File: src/rtl/fwd_hazard_ctrl.sv
// fwd_hazard_ctrl: operand-forwarding selects and load-use / branch hazard
// controls for a 5-stage RV32I core. A shadow pipeline (EX, MEM, WB) mirrors
// the destination/source registers of in-flight instructions.
// Optional: define FWD_HAZARD_STATS_EN to add the saturating stall_count port.
module fwd_hazard_ctrl #(
  parameter int REG_AW      = 5,
  parameter int STALL_CNT_W = 16
) (
  input  logic              clk,
  input  logic              rst_n,
  input  logic              id_valid,
  input  logic [REG_AW-1:0] id_rs1,
  input  logic [REG_AW-1:0] id_rs2,
  input  logic [REG_AW-1:0] id_rd,
  input  logic              id_reg_wr,
  input  logic              id_is_load,
  input  logic              br_taken,
  output logic [1:0]        FselA,
  output logic [1:0]        FselB,
  output logic              stall_if_id,
  output logic              bubble_id_ex,
  output logic              flush_if_id
`ifdef FWD_HAZARD_STATS_EN
  ,
  output logic [STALL_CNT_W-1:0] stall_count
`endif
);

  typedef struct packed {
    logic              valid;
    logic [REG_AW-1:0] rd;
    logic              reg_wr;
    logic              is_load;
    logic [REG_AW-1:0] rs1;
    logic [REG_AW-1:0] rs2;
  } shd_t;

  localparam logic [0:0] RUN      = 1'b0;
  localparam logic [0:0] LU_STALL = 1'b1;

  shd_t       ex_q, mem_q, wb_q;
  logic [0:0] state, state_nxt;
  logic       mem_wr, wb_wr, load_use;

  // x0 is never a forwarding source, so "writes" excludes rd==0
  assign mem_wr = mem_q.valid && mem_q.reg_wr && (mem_q.rd != '0);
  assign wb_wr  = wb_q.valid  && wb_q.reg_wr  && (wb_q.rd  != '0);

  // Forward selects from registered state only; MEM (youngest) beats WB
  always_comb begin
    FselA = 2'b00;
    FselB = 2'b00;
    if (ex_q.valid) begin
      if (mem_wr && mem_q.rd == ex_q.rs1)     FselA = 2'b01;
      else if (wb_wr && wb_q.rd == ex_q.rs1)  FselA = 2'b10;
      if (mem_wr && mem_q.rd == ex_q.rs2)     FselB = 2'b01;
      else if (wb_wr && wb_q.rd == ex_q.rs2)  FselB = 2'b10;
    end
  end

  // Load in EX feeding the instruction in ID: one bubble lets it reach MEM
  assign load_use = id_valid && ex_q.valid && ex_q.is_load && ex_q.reg_wr &&
                    (ex_q.rd != '0) && (ex_q.rd == id_rs1 || ex_q.rd == id_rs2);

  // Taken branch wins: the ID instruction is wrong-path, so flush not stall.
  // rst_n gating keeps outputs quiet while reset is held regardless of br_taken.
  assign flush_if_id  = rst_n && br_taken;
  assign stall_if_id  = rst_n && load_use && !br_taken;
  assign bubble_id_ex = rst_n && (load_use || br_taken);

  // Next-state: the stall lasts one cycle, EX then holds a bubble
  always_comb begin
    state_nxt = RUN;
    case (state)
      RUN:      state_nxt = (load_use && !br_taken) ? LU_STALL : RUN;
      LU_STALL: state_nxt = RUN;
      default:  state_nxt = RUN;
    endcase
  end

  // FSM state register
  always_ff @(posedge clk or negedge rst_n) begin
    if (!rst_n) state <= RUN;
    else        state <= state_nxt;
  end

  // Shadow pipeline advance; a bubble enters EX on stall or flush
  always_ff @(posedge clk or negedge rst_n) begin
    if (!rst_n) begin
      ex_q  <= '0;
      mem_q <= '0;
      wb_q  <= '0;
    end else begin
      wb_q  <= mem_q;
      mem_q <= ex_q;
      if (bubble_id_ex) ex_q <= '0;
      else              ex_q <= '{valid: id_valid, rd: id_rd, reg_wr: id_reg_wr,
                                  is_load: id_is_load, rs1: id_rs1, rs2: id_rs2};
    end
  end

`ifdef FWD_HAZARD_STATS_EN
  // Saturating count of load-use stall cycles, cleared only by reset
  always_ff @(posedge clk or negedge rst_n) begin
    if (!rst_n)                                stall_count <= '0;
    else if (stall_if_id && !(&stall_count))   stall_count <= stall_count + 1'b1;
  end
`endif

endmodule

File: config.mk
export PLATFORM = ihp-sg13g2
export DESIGN_NAME = fwd_hazard_ctrl
export DESIGN_NICKNAME = d
export VERILOG_FILES = /design/src/rtl/fwd_hazard_ctrl.sv
export SDC_FILE = /design/constraint.sdc
export NUM_CORES = 1
export LEC_CHECK = 0
export BUFFER_PORTS_ARGS = -buffer_cell sg13g2_buf_2
export CORE_MARGIN = 22
export CORE_UTILIZATION = 55
export CTS_BUF_LIST = sg13g2_buf_4 sg13g2_buf_8
export DETAILED_ROUTE_END_ITERATION = 10
export GPL_ROUTABILITY_DRIVEN = 0
export PLACE_DENSITY = 0.93
export RECOVER_POWER = 50
export SLEW_MARGIN = 20
export SYNTH_ARGS = -nofsm -noshare
export SYNTH_HDL_FRONTEND = slang
export SYNTH_SLANG_ARGS = --single-unit
export TNS_END_PERCENT = 100
File: constraint.sdc
create_clock -name clk -period 1.1 [get_ports clk]
set_input_delay 0.055 -clock clk [delete_from_list [all_inputs] [get_ports clk]]
set_output_delay 0.055 -clock clk [all_outputs]
set_load 0.01 [all_outputs]
==> impl_metrics.env, run 1 <==
export IMPL_synthTopCellsByArea="dfrbpq_1, xor2_1, xnor2_1, inv_1, nor2_2"
export IMPL_fp_dieW_um=113
export IMPL_wl_per_cell_um=23.8
export IMPL_finalSetupViolations=4
export IMPL_syn_inst=130
export IMPL_rows=18
export IMPL_layout_drive_gt1_share_pct=42.9
export IMPL_synth_top_area_share_pct=59.7
export IMPL_root_buffer="buf_4"
export IMPL_tns_ns=-0.0542
export IMPL_diodes=0
export IMPL_syn_to_final_growth_pct=33.6
export IMPL_max_slew_worst_pin_slew_ns=0.207
export IMPL_synth_nets=151
export IMPL_via_count=1056
export IMPL_first_iter_violations=72
export IMPL_fin_crit_ns=1.12
export IMPL_placedCellCount=163
export IMPL_io_pins=28
export IMPL_drc=0
export IMPL_grt_pass1_vias=1070
export IMPL_clockPowerShare_pct=22.0
export IMPL_cts_sinks=32
export IMPL_fin_area_um2=3510
export IMPL_cts_path_max_buffers=2
export IMPL_synth_top_area_cell="dfrbpq_1"
export IMPL_swShare_pct=16.0
export IMPL_synth_warnings=1
export IMPL_drv_fanout=0
export IMPL_status="finished with violations"
export IMPL_worstPathRequired_ns=1.04
export IMPL_dpl_cell_area_um2=2870
export IMPL_slew_violations=0
export IMPL_worstSetupEndpointType="primary output"
export IMPL_p_sw_uw=396
export IMPL_drtAntennaViolNets=0
export IMPL_p_leak_uw=0.0989
export IMPL_synthDistinctLibCells=20
export IMPL_first_pass_iters=4
export IMPL_violations="negative setup slack"
export IMPL_postLayoutSetupSlackWorst_ns=-0.0230
export IMPL_final_common_cell="buf_2"
export IMPL_pwr_share_comb_pct=9.9
export IMPL_overflow=0
export IMPL_ir_worst_vdd_mv=6.36
export IMPL_wirelength_mm=4.72
export IMPL_finalClockSkew_ns=0.00530
export IMPL_ys_seq_area_share_pct=59.7
export IMPL_initial_core_util_pct=56.3
export IMPL_period_share_pct=102
export IMPL_tap_cells=0
export IMPL_cp_arrival_ns=1.07
export IMPL_power_density_nw_per_um2=706
export IMPL_final_cells=198
export IMPL_fin_util_pct=75.1
export IMPL_portBuffers=27
export IMPL_start_kind="flop"
export IMPL_die_h_um=113
export IMPL_relSlewSlack_pct=91.8
export IMPL_grt_max_degree=9
export IMPL_cts_tree="built"
export IMPL_max_freq_ghz=0.890
export IMPL_crit_fanout=4
export IMPL_core_area_um2=4670
export IMPL_min_path_type="in2reg"
export IMPL_antenna_found_initial=0
export IMPL_cts_buffers=9
export IMPL_nets=221
export IMPL_htree_levels=3
export IMPL_crit_type="reg2out"
export IMPL_dp_hpwl_mm=3.19
export IMPL_maxCapViolations=0
export IMPL_pwr_share_seq_pct=68.1
export IMPL_hold_violations=0
export IMPL_grt_pass1_wl_mm=6.89
export IMPL_vias_per_cell=5.33
export IMPL_mostFrequentLayoutCells="buf_2, xor2_1, inv_1"
export IMPL_syn_avg_cell_area_um2=20.2
export IMPL_insertion_delay_ns=0.21
export IMPL_syn_area_um2=2630
export IMPL_rsz0062_at_grt="yes"
export IMPL_die_area_um2=12800
export IMPL_p_int_uw=2080
export IMPL_ys_seq_elements=32
export IMPL_path_clk_slew_ns=0.04
export IMPL_grt_usage_pct=5.21
power groups by stage:
stage / logic [uW] / registers (uW) / clock network, uW
2_1_floorplan: 112 / 1680 / 0
3_3_place_gp: 164 / 1680 / 0
3_5_place_dp: 170 / 1690 / 0
4_1_cts: 206 / 1680 / 556
5_1_grt: 263 / 1690 / 606
6_report: 245 / 1690 / 545
layer usage:
metal	track usage, %	vias to the layer above	routed length, um
Metal3	7.30	17	1790
Metal4	0	0	55
Metal2	14.5	465	2880
Metal5	0	-	0
Metal1	-	574	-
layout make-up:
type,instances,area (um^2)
Inverter,19,103
Fill cell,200,1160
Clock buffer,9,131
Multi-Input combinational cell,77,1020
Timing Repair Buffer,61,666
Sequential cell,32,1590
cell usage after synthesis:
cell      instances
a22oi_1           1
and2_1            2
and4_1            1
buf_16            1
buf_4             1
dfrbpq_1         32
inv_1            19
nand2_1           1
nand2b_1          3
nand3_1           5
nand4_1           1
nor2_1           11
nor2_2            9
nor3_1            3
nor3_2            2
nor4_1            6
o21ai_1           1
or4_1             1
xnor2_1           8
xor2_1           22
flip-flops by register name, indices dropped and copies added, names as in the netlist:
signal / flops
mem_q: 7
wb_q: 7
ex_q: 18
critical path, cell delays in order (launching register included):
cell,delay [ns]
dfrbpq_2,0.20
xor2_1,0.11
nor3_2,0.11
a22oi_1,0.10
o21ai_1,0.14
buf_4,0.13
buf_8,0.07
path summary, 6_finish.rpt:
| check | startpoint | cells after the start | to | slack [ns] |
|---|---|---|---|---|
| max | ex_q[12] | 6 | bubble_id_ex | -0.02 |
| min | id_rs1[4] | 3 | ex_q[9] | 0.01 |
| max reg2reg | ex_q[13] | 9 | ex_q[7] | 0.02 |
| min reg2reg | mem_q[17] | 0 | wb_q[17] | 0.21 |
| max in group asynchronous | rst_n | 4 | ex_q[2] | 0.32 |
| min in group asynchronous | rst_n | 1 | ex_q[12] | 0.10 |
logic make-up (layout without fill, tap and decap cells):
family	after synthesis	after routing	synth area share (%)
AOI/OAI and AO/OA	2	2	0.758
DFF	32	32	59.7
xor gates and xnor gates	30	30	16.6
and+or+nand+nor	45	45	16.8
buffers and inverters	21	89	6.22
per-stage QoR:
stage               setup slack (ns)  power, uW  hold WS, ns
global route                  -0.110       2560      0.00392
detailed placement            0.0455       1860        0.209
finish                       -0.0230       2480       0.0113
global placement               0.118       1850        0.199
floorplan                      0.155       1790        0.139
CTS                          -0.0108       2440      0.00161
repair_timing:
item / 4_1_cts / 5_1_grt
resized for setup: 20 / 24
pin swaps: 10 / 10
setup buffers: 9 / 6
hold endpoints to repair: 7 / 5
setup endpoints to repair: 5 / 24
hold buffers: 7 / 5
Note: power is estimated with default switching activity, not from simulation.
==> run 2, diff against run 1 <==
--- a/config.mk
+++ b/config.mk
@@ -6,12 +6,13 @@
 export NUM_CORES = 1
 export LEC_CHECK = 0
 export BUFFER_PORTS_ARGS = -buffer_cell sg13g2_buf_2
+export CAP_MARGIN = 20
 export CORE_MARGIN = 22
-export CORE_UTILIZATION = 55
+export CORE_UTILIZATION = 51
 export CTS_BUF_LIST = sg13g2_buf_4 sg13g2_buf_8
 export DETAILED_ROUTE_END_ITERATION = 10
 export GPL_ROUTABILITY_DRIVEN = 0
-export PLACE_DENSITY = 0.93
+export PLACE_DENSITY = 0.84
 export RECOVER_POWER = 50
 export SLEW_MARGIN = 20
 export SYNTH_ARGS = -nofsm -noshare
==> constraint.sdc (replaced) <==
create_clock -name clk -period 1 [get_ports clk]
set_input_delay 0.05 -clock clk [delete_from_list [all_inputs] [get_ports clk]]
set_output_delay 0.05 -clock clk [all_outputs]
set_load 0.01 [all_outputs]
==> run 2 against run 1 <==
Net effect: the flow still finishes with violations (negative setup slack); routed wire length grew 9.7%; sequential power grew 9%; clock power grew 12%; critical path depth is the same; combinational power grew 21%; global-route usage grew 0.15 points; clock-buffer cell count is the same; die area grew 4.8%; critical endpoint unchanged.
==> impl_metrics.env, run 2 (synthesized netlist as in run 1, its figures left out) <==
export IMPL_status="finished with violations"
export IMPL_violations="negative setup slack"
export IMPL_crit_fanout=4
export IMPL_worstSetupEndpointType="primary output"
export IMPL_crit_cells=6
export IMPL_grt_usage_pct=5.36
export IMPL_overflow=0
export IMPL_finalClockSkew_ns=0.00707
export IMPL_grt_pass1_vias=1163
export IMPL_cts_path_max_buffers=2
export IMPL_antenna_found_initial=0
export IMPL_ff2ff_path_depth=8
export IMPL_final_common_cell="buf_2"
export IMPL_nets=230
export IMPL_final_cells=207
export IMPL_pwr_share_seq_pct=67.1
export IMPL_max_freq_ghz=0.804
export IMPL_path_clk_slew_ns=0.04
export IMPL_first_iter_violations=57
export IMPL_dpl_cell_area_um2=2930
export IMPL_grt_max_degree=9
export IMPL_seqCellArea_um2=1590
export IMPL_max_flop_register="ex_q"
export IMPL_drc=0
export IMPL_grt_use_metal2_pct=15.1
export IMPL_total_power_uw=2760
export IMPL_rows=18
export IMPL_die_h_um=116
export IMPL_period_share_pct=124
export IMPL_p_sw_uw=452
export IMPL_tap_cells=0
export IMPL_finalSetupViolations=24
export IMPL_p_int_uw=2300
export IMPL_max_slew_worst_pin_slew_ns=0.234
export IMPL_relSlewSlack_pct=90.7
export IMPL_ff2ff_setup_slack_ns=-0.22
export IMPL_cp_top_family="compound AO/OA/AOI/OAI gates"
export IMPL_critical_path_endpoint="bubble_id_ex"
export IMPL_worstPathRequired_ns=0.95
export IMPL_critPathMaxStageDelay_ns=0.21
export IMPL_io_pins=28
export IMPL_busiest_layer="Metal2"
export IMPL_vias_per_cell=5.33
export IMPL_use_metal3_pct=7.34
export IMPL_maxCapViolations=0
export IMPL_htree_levels=3
export IMPL_fin_area_um2=3620
export IMPL_largest_register_ffs=18
export IMPL_multi_input_area_um2=973
export IMPL_cpMaxStageDelayCell="dfrbpq_2"
export IMPL_root_buffer="buf_4"
export IMPL_worst_path_buf_inv=2
export IMPL_power_density_nw_per_um2=761
export IMPL_crit_type="reg2out"
export IMPL_start_kind="flop"
export IMPL_placedCellCount=171
export IMPL_p_leak_uw=0.111
export IMPL_cts_tree="built"
export IMPL_holdPathStages=3
export IMPL_min_path_type="in2reg"
export IMPL_portBuffers=27
export IMPL_cp_cell_sequence="xor2_1, nor2_1, a22oi_1, o21ai_1, buf_4, buf_8"
export IMPL_via_count=1104
export IMPL_pwr_share_comb_pct=10.8
export IMPL_wl_per_cell_um=25.0
export IMPL_critPathLaunch="ex_q[16]"
export IMPL_hold_violations=0
export IMPL_fp_dieW_um=116
export IMPL_fill_cells=191
export IMPL_die_area_um2=13400
export IMPL_first_pass_iters=4
export IMPL_insertion_delay_ns=0.22
export IMPL_slew_violations=0
export IMPL_largestRegisters="ex_q x18, mem_q x7, wb_q x7"
export IMPL_rsz0062_at_grt="yes"
export IMPL_grt_pass1_wl_mm=7.62
export IMPL_postLayoutSetupSlackWorst_ns=-0.245
export IMPL_ir_worst_vdd_mv=6.23
export IMPL_drtAntennaViolNets=0
export IMPL_whs_ns=0.00919
export IMPL_cp_arrival_ns=1.19
export IMPL_mostFrequentLayoutCells="buf_2, xor2_1, buf_1"
export IMPL_swShare_pct=16.4
export IMPL_rr_endpoint="ex_q[13]"
export IMPL_wirelength_mm=5.18
export IMPL_cts_buffers=9
export IMPL_metal4_usage_pct=0
export IMPL_syn_to_final_growth_pct=37.8
export IMPL_core_area_um2=4870
export IMPL_clockPowerShare_pct=22.1
export IMPL_layout_drive_gt1_share_pct=35.7
export IMPL_rr_startpoint="ex_q[16]"
export IMPL_drv_fanout=0
export IMPL_dp_hpwl_mm=3.36
export IMPL_cts_sinks=32
export IMPL_diodes=0
export IMPL_initial_core_util_pct=54.0
export IMPL_fin_crit_ns=1.24
## run 2: cell types whose count changed in the layout (fill, tap and decap cells not counted), sizes merged
cell         change
dlygate4sd3      +5
buf              +4
## run 2: power by group through the flow
| stage | Combinational (uW) | Sequential [uW] | Clock [uW] |
|---|---|---|---|
| after floorplan | 124 | 1840 | 0 |
| after global placement | 194 | 1850 | 0 |
| after detailed placement | 202 | 1850 | 0 |
| after CTS | 262 | 1840 | 618 |
| after global routing | 317 | 1860 | 674 |
| final | 296 | 1850 | 610 |
## run 2: how the worst min path moves through the flow
| stage | slack, ns | startpoint | endpoint |
|---|---|---|---|
| 6_report | 0.009 | id_rs2[2] | ex_q[2] |
| 5_1_grt | 0.0006 | id_rs2[2] | ex_q[2] |
| 2_1_floorplan | 0.13 | id_rs2[0] | ex_q[0] |
| 3_3_place_gp | 0.20 | mem_q[11] | wb_q[11] |
| 4_1_cts | 0.003 | id_rs2[2] | ex_q[2] |
| 3_5_place_dp | 0.20 | ex_q[11] | mem_q[11] |
## run 2: worst register-to-register path, stage delays in order (launching register included)
cell      delay, ns
dfrbpq_2       0.21
xor2_1         0.12
nor2_1         0.11
a22oi_1        0.14
o21ai_1        0.18
buf_4          0.15
buf_1          0.08
buf_8          0.09
nor2_2         0.03
## run 2: timing repair
action                                  4_1_cts  5_1_grt
gates resized for setup                      19       19
endpoints found under the setup margin       23       24
pin swaps                                    13       10
hold buffers                                 17        0
hold endpoints to repair                     17        0
setup buffers                                 7        5
## run 2: layer usage
metal | wire length (um) | share of wire, %
Metal2 | 3170 | 61
Metal3 | 1950 | 38
Metal4 | 60 | 1.2
Metal5 | 0 | 0
## run 2: layout make-up
type,count,area share (%)
clock buffers,9,3.61
repair buffers,70,22.7
multi-input cells,77,26.9
flip-flops and latches,32,44.0
inverters,19,2.86
## run 2: per-stage QoR
step / setup WS [ns] / TNS [ns] / util (%)
floorplan: 0.0553 / 0 / -
global placement: 0.0203 / 0 / 60.2
detailed placement: -0.0240 / -0.175 / 60.2
CTS: -0.121 / -2.06 / 71.6
global route: -0.328 / -5.93 / 74.4
finish: -0.245 / -4.32 / 74.4
==> run 3, diff against run 2 <==
--- a/config.mk
+++ b/config.mk
@@ -14,6 +14,7 @@
 export GPL_ROUTABILITY_DRIVEN = 0
 export PLACE_DENSITY = 0.84
 export RECOVER_POWER = 50
+export SETUP_SLACK_MARGIN = 0.05
 export SLEW_MARGIN = 20
 export SYNTH_ARGS = -nofsm -noshare
 export SYNTH_HDL_FRONTEND = slang
==> run 3 against run 2 <==
Net effect: the run still ends with negative setup slack unresolved; clock skew fell by 0.0025 ns; clock-buffer cell count unchanged; non-clock buffer count fell by 1; fmax up 10%; clock power decreased by 2%; setup slack gained 0.11 ns; power is 0.53% lower; critical endpoint unchanged.
==> impl_metrics.env, run 3 (synthesized netlist as in run 1, its figures left out) <==
export IMPL_finalSetupViolations=24
export IMPL_crit_fanout=3
export IMPL_largestRegisters="ex_q x18, mem_q x7, wb_q x7"
export IMPL_rr_startpoint="ex_q[14]"
export IMPL_route_top_layer_used="Metal4"
export IMPL_rows=18
export IMPL_diodes=0
export IMPL_min_path_type="in2reg"
export IMPL_worst_path_buf_inv=2
export IMPL_first_pass_iters=4
export IMPL_grt_max_degree=9
export IMPL_rsz0062_at_grt="yes"
export IMPL_grt_pass1_wl_mm=7.69
export IMPL_fill_cells=199
export IMPL_critPathMaxStageDelay_ns=0.20
export IMPL_drtAntennaViolNets=0
export IMPL_syn_to_final_growth_pct=37.9
export IMPL_max_flop_register="ex_q"
export IMPL_final_common_cell="buf_2"
export IMPL_relSlewSlack_pct=90.7
export IMPL_mostFrequentLayoutCells="buf_2, xor2_1, nor2_2, buf_1, inv_1"
export IMPL_wirelength_mm=4.88
export IMPL_seqCellArea_um2=1590
export IMPL_via_count=1095
export IMPL_first_iter_violations=71
export IMPL_period_share_pct=113
export IMPL_slew_violations=0
export IMPL_status="finished with violations"
export IMPL_tns_ns=-2.15
export IMPL_finalClockSkew_ns=0.00459
export IMPL_worstSetupEndpointType="primary output"
export IMPL_cpMaxStageDelayCell="dfrbpq_2"
export IMPL_dr_wl_metal4_um=118
export IMPL_nets=229
export IMPL_core_area_um2=4870
export IMPL_total_power_uw=2740
export IMPL_portBuffers=27
export IMPL_holdPathEnd="ex_q[2]"
export IMPL_tap_cells=0
export IMPL_wl_metal2_mm=2.87
export IMPL_vias_per_cell=5.32
export IMPL_max_slew_worst_pin_slew_ns=0.233
export IMPL_overflow=0
export IMPL_fp_dieW_um=116
export IMPL_p_leak_uw=0.109
export IMPL_power_density_nw_per_um2=757
export IMPL_worstHoldStart="id_rs2[2]"
export IMPL_drc=0
export IMPL_ir_worst_vdd_mv=5.68
export IMPL_max_freq_ghz=0.884
export IMPL_violations="negative setup slack"
export IMPL_cts_buffers=9
export IMPL_ff2ff_path_depth=8
export IMPL_place_ws_ns=-0.0240
export IMPL_multi_input_area_um2=1010
export IMPL_start_kind="flop"
export IMPL_crit_type="reg2out"
export IMPL_cts_path_max_buffers=2
export IMPL_worstPathRequired_ns=0.95
export IMPL_fin_crit_ns=1.13
export IMPL_maxCapViolations=0
export IMPL_dp_hpwl_mm=3.36
export IMPL_hold_violations=0
export IMPL_initial_core_util_pct=54.0
export IMPL_antenna_found_initial=0
export IMPL_ff2ff_setup_slack_ns=-0.12
export IMPL_cts_sinks=32
export IMPL_grt_pass1_vias=1176
export IMPL_dr_wl_metal3_mm=1.89
export IMPL_cp_arrival_ns=1.08
export IMPL_die_area_um2=13400
export IMPL_postLayoutSetupSlackWorst_ns=-0.131
export IMPL_cts_tree="built"
export IMPL_grt_usage_pct=5.35
export IMPL_rr_endpoint="ex_q[12]"
export IMPL_cp_top_family="compound AO/OA/AOI/OAI gates"
export IMPL_io_pins=28
export IMPL_htree_levels=3
export IMPL_layout_drive_gt1_share_pct=41.7
export IMPL_path_clk_slew_ns=0.03
export IMPL_largest_register_ffs=18
export IMPL_die_h_um=116
export IMPL_wl_per_cell_um=23.7
export IMPL_drv_fanout=0
export IMPL_insertion_delay_ns=0.21
export IMPL_holdPathStages=3
export IMPL_cp_cell_sequence="xor2_1, nor3_2, a22oi_1, o21ai_1, buf_4, buf_8"
export IMPL_root_buffer="buf_4"
run 3: cell count changes in the layout (fill, tap and decap cells not counted):
cell           before  now
nor2_2              9   20
buf_16              1    0
dfrbpq_1           19   18
buf_8               4    5
dfrbpq_2           13   14
dlygate4sd3_1      17   16
nor2_1             11    0
run 3: final cells by class:
type / instances / share of cell area, %
flip-flops and latches: 32 / 44.0
clock buffers: 9 / 3.61
repair buffers: 69 / 21.6
multi-input cells: 77 / 27.9
inverters: 19 / 2.85
run 3: through the flow:
step                hold slack, ns  utilization (%)  instances  cell area [um^2]
finish                      0.0241             74.5        206              3620
global route               0.00772             74.5        206              3620
CTS                        0.00145             73.3        204              3570
detailed placement           0.195             60.2        171              2930
global placement             0.200             60.2        171              2930
floorplan                    0.134                -        130              2630
run 3: layer usage:
metal   track usage, %  up-vias
Metal5               0        -
Metal4               0        0
Metal3            7.55       26
Metal2            14.8      482
Metal1               -      587
run 3: worst reg2reg max path: stages (launching register included):
cell and delay (ns):
dfrbpq_2 0.20, xor2_1 0.11, nor3_2 0.11, a22oi_1 0.11, o21ai_1 0.14, buf_4 0.14
buf_1 0.09, buf_8 0.09, nor2_2 0.03
run 3: timing repair:
| action | CTS | global route |
|---|---|---|
| gates cloned | 0 | 0 |
| hold buffers | 16 | 0 |
| gates resized for setup | 37 | 9 |
| endpoints found under the hold margin | 16 | 0 |
| pin swaps | 14 | 10 |
| setup endpoints to repair | 24 | 24 |
| setup buffers | 9 | 2 |
run 3: worst max path at each step:
stage | from | to | slack, ns | depth (start not counted)
floorplan | ex_q[14] | ex_q[10] | 0.06 | 7
global placement | ex_q[14] | bubble_id_ex | 0.02 | 6
detailed placement | ex_q[14] | bubble_id_ex | -0.02 | 6
CTS | mem_q[14] | FselA[0] | -0.12 | 5
global route | ex_q[14] | bubble_id_ex | -0.22 | 6
finish | ex_q[14] | bubble_id_ex | -0.13 | 6
run 3: power by group:
group	internal, uW	total, uW	switching, uW
logic	167	294	127
registers	1810	1850	41.7
clock network	328	597	269
total	2300	2740	438
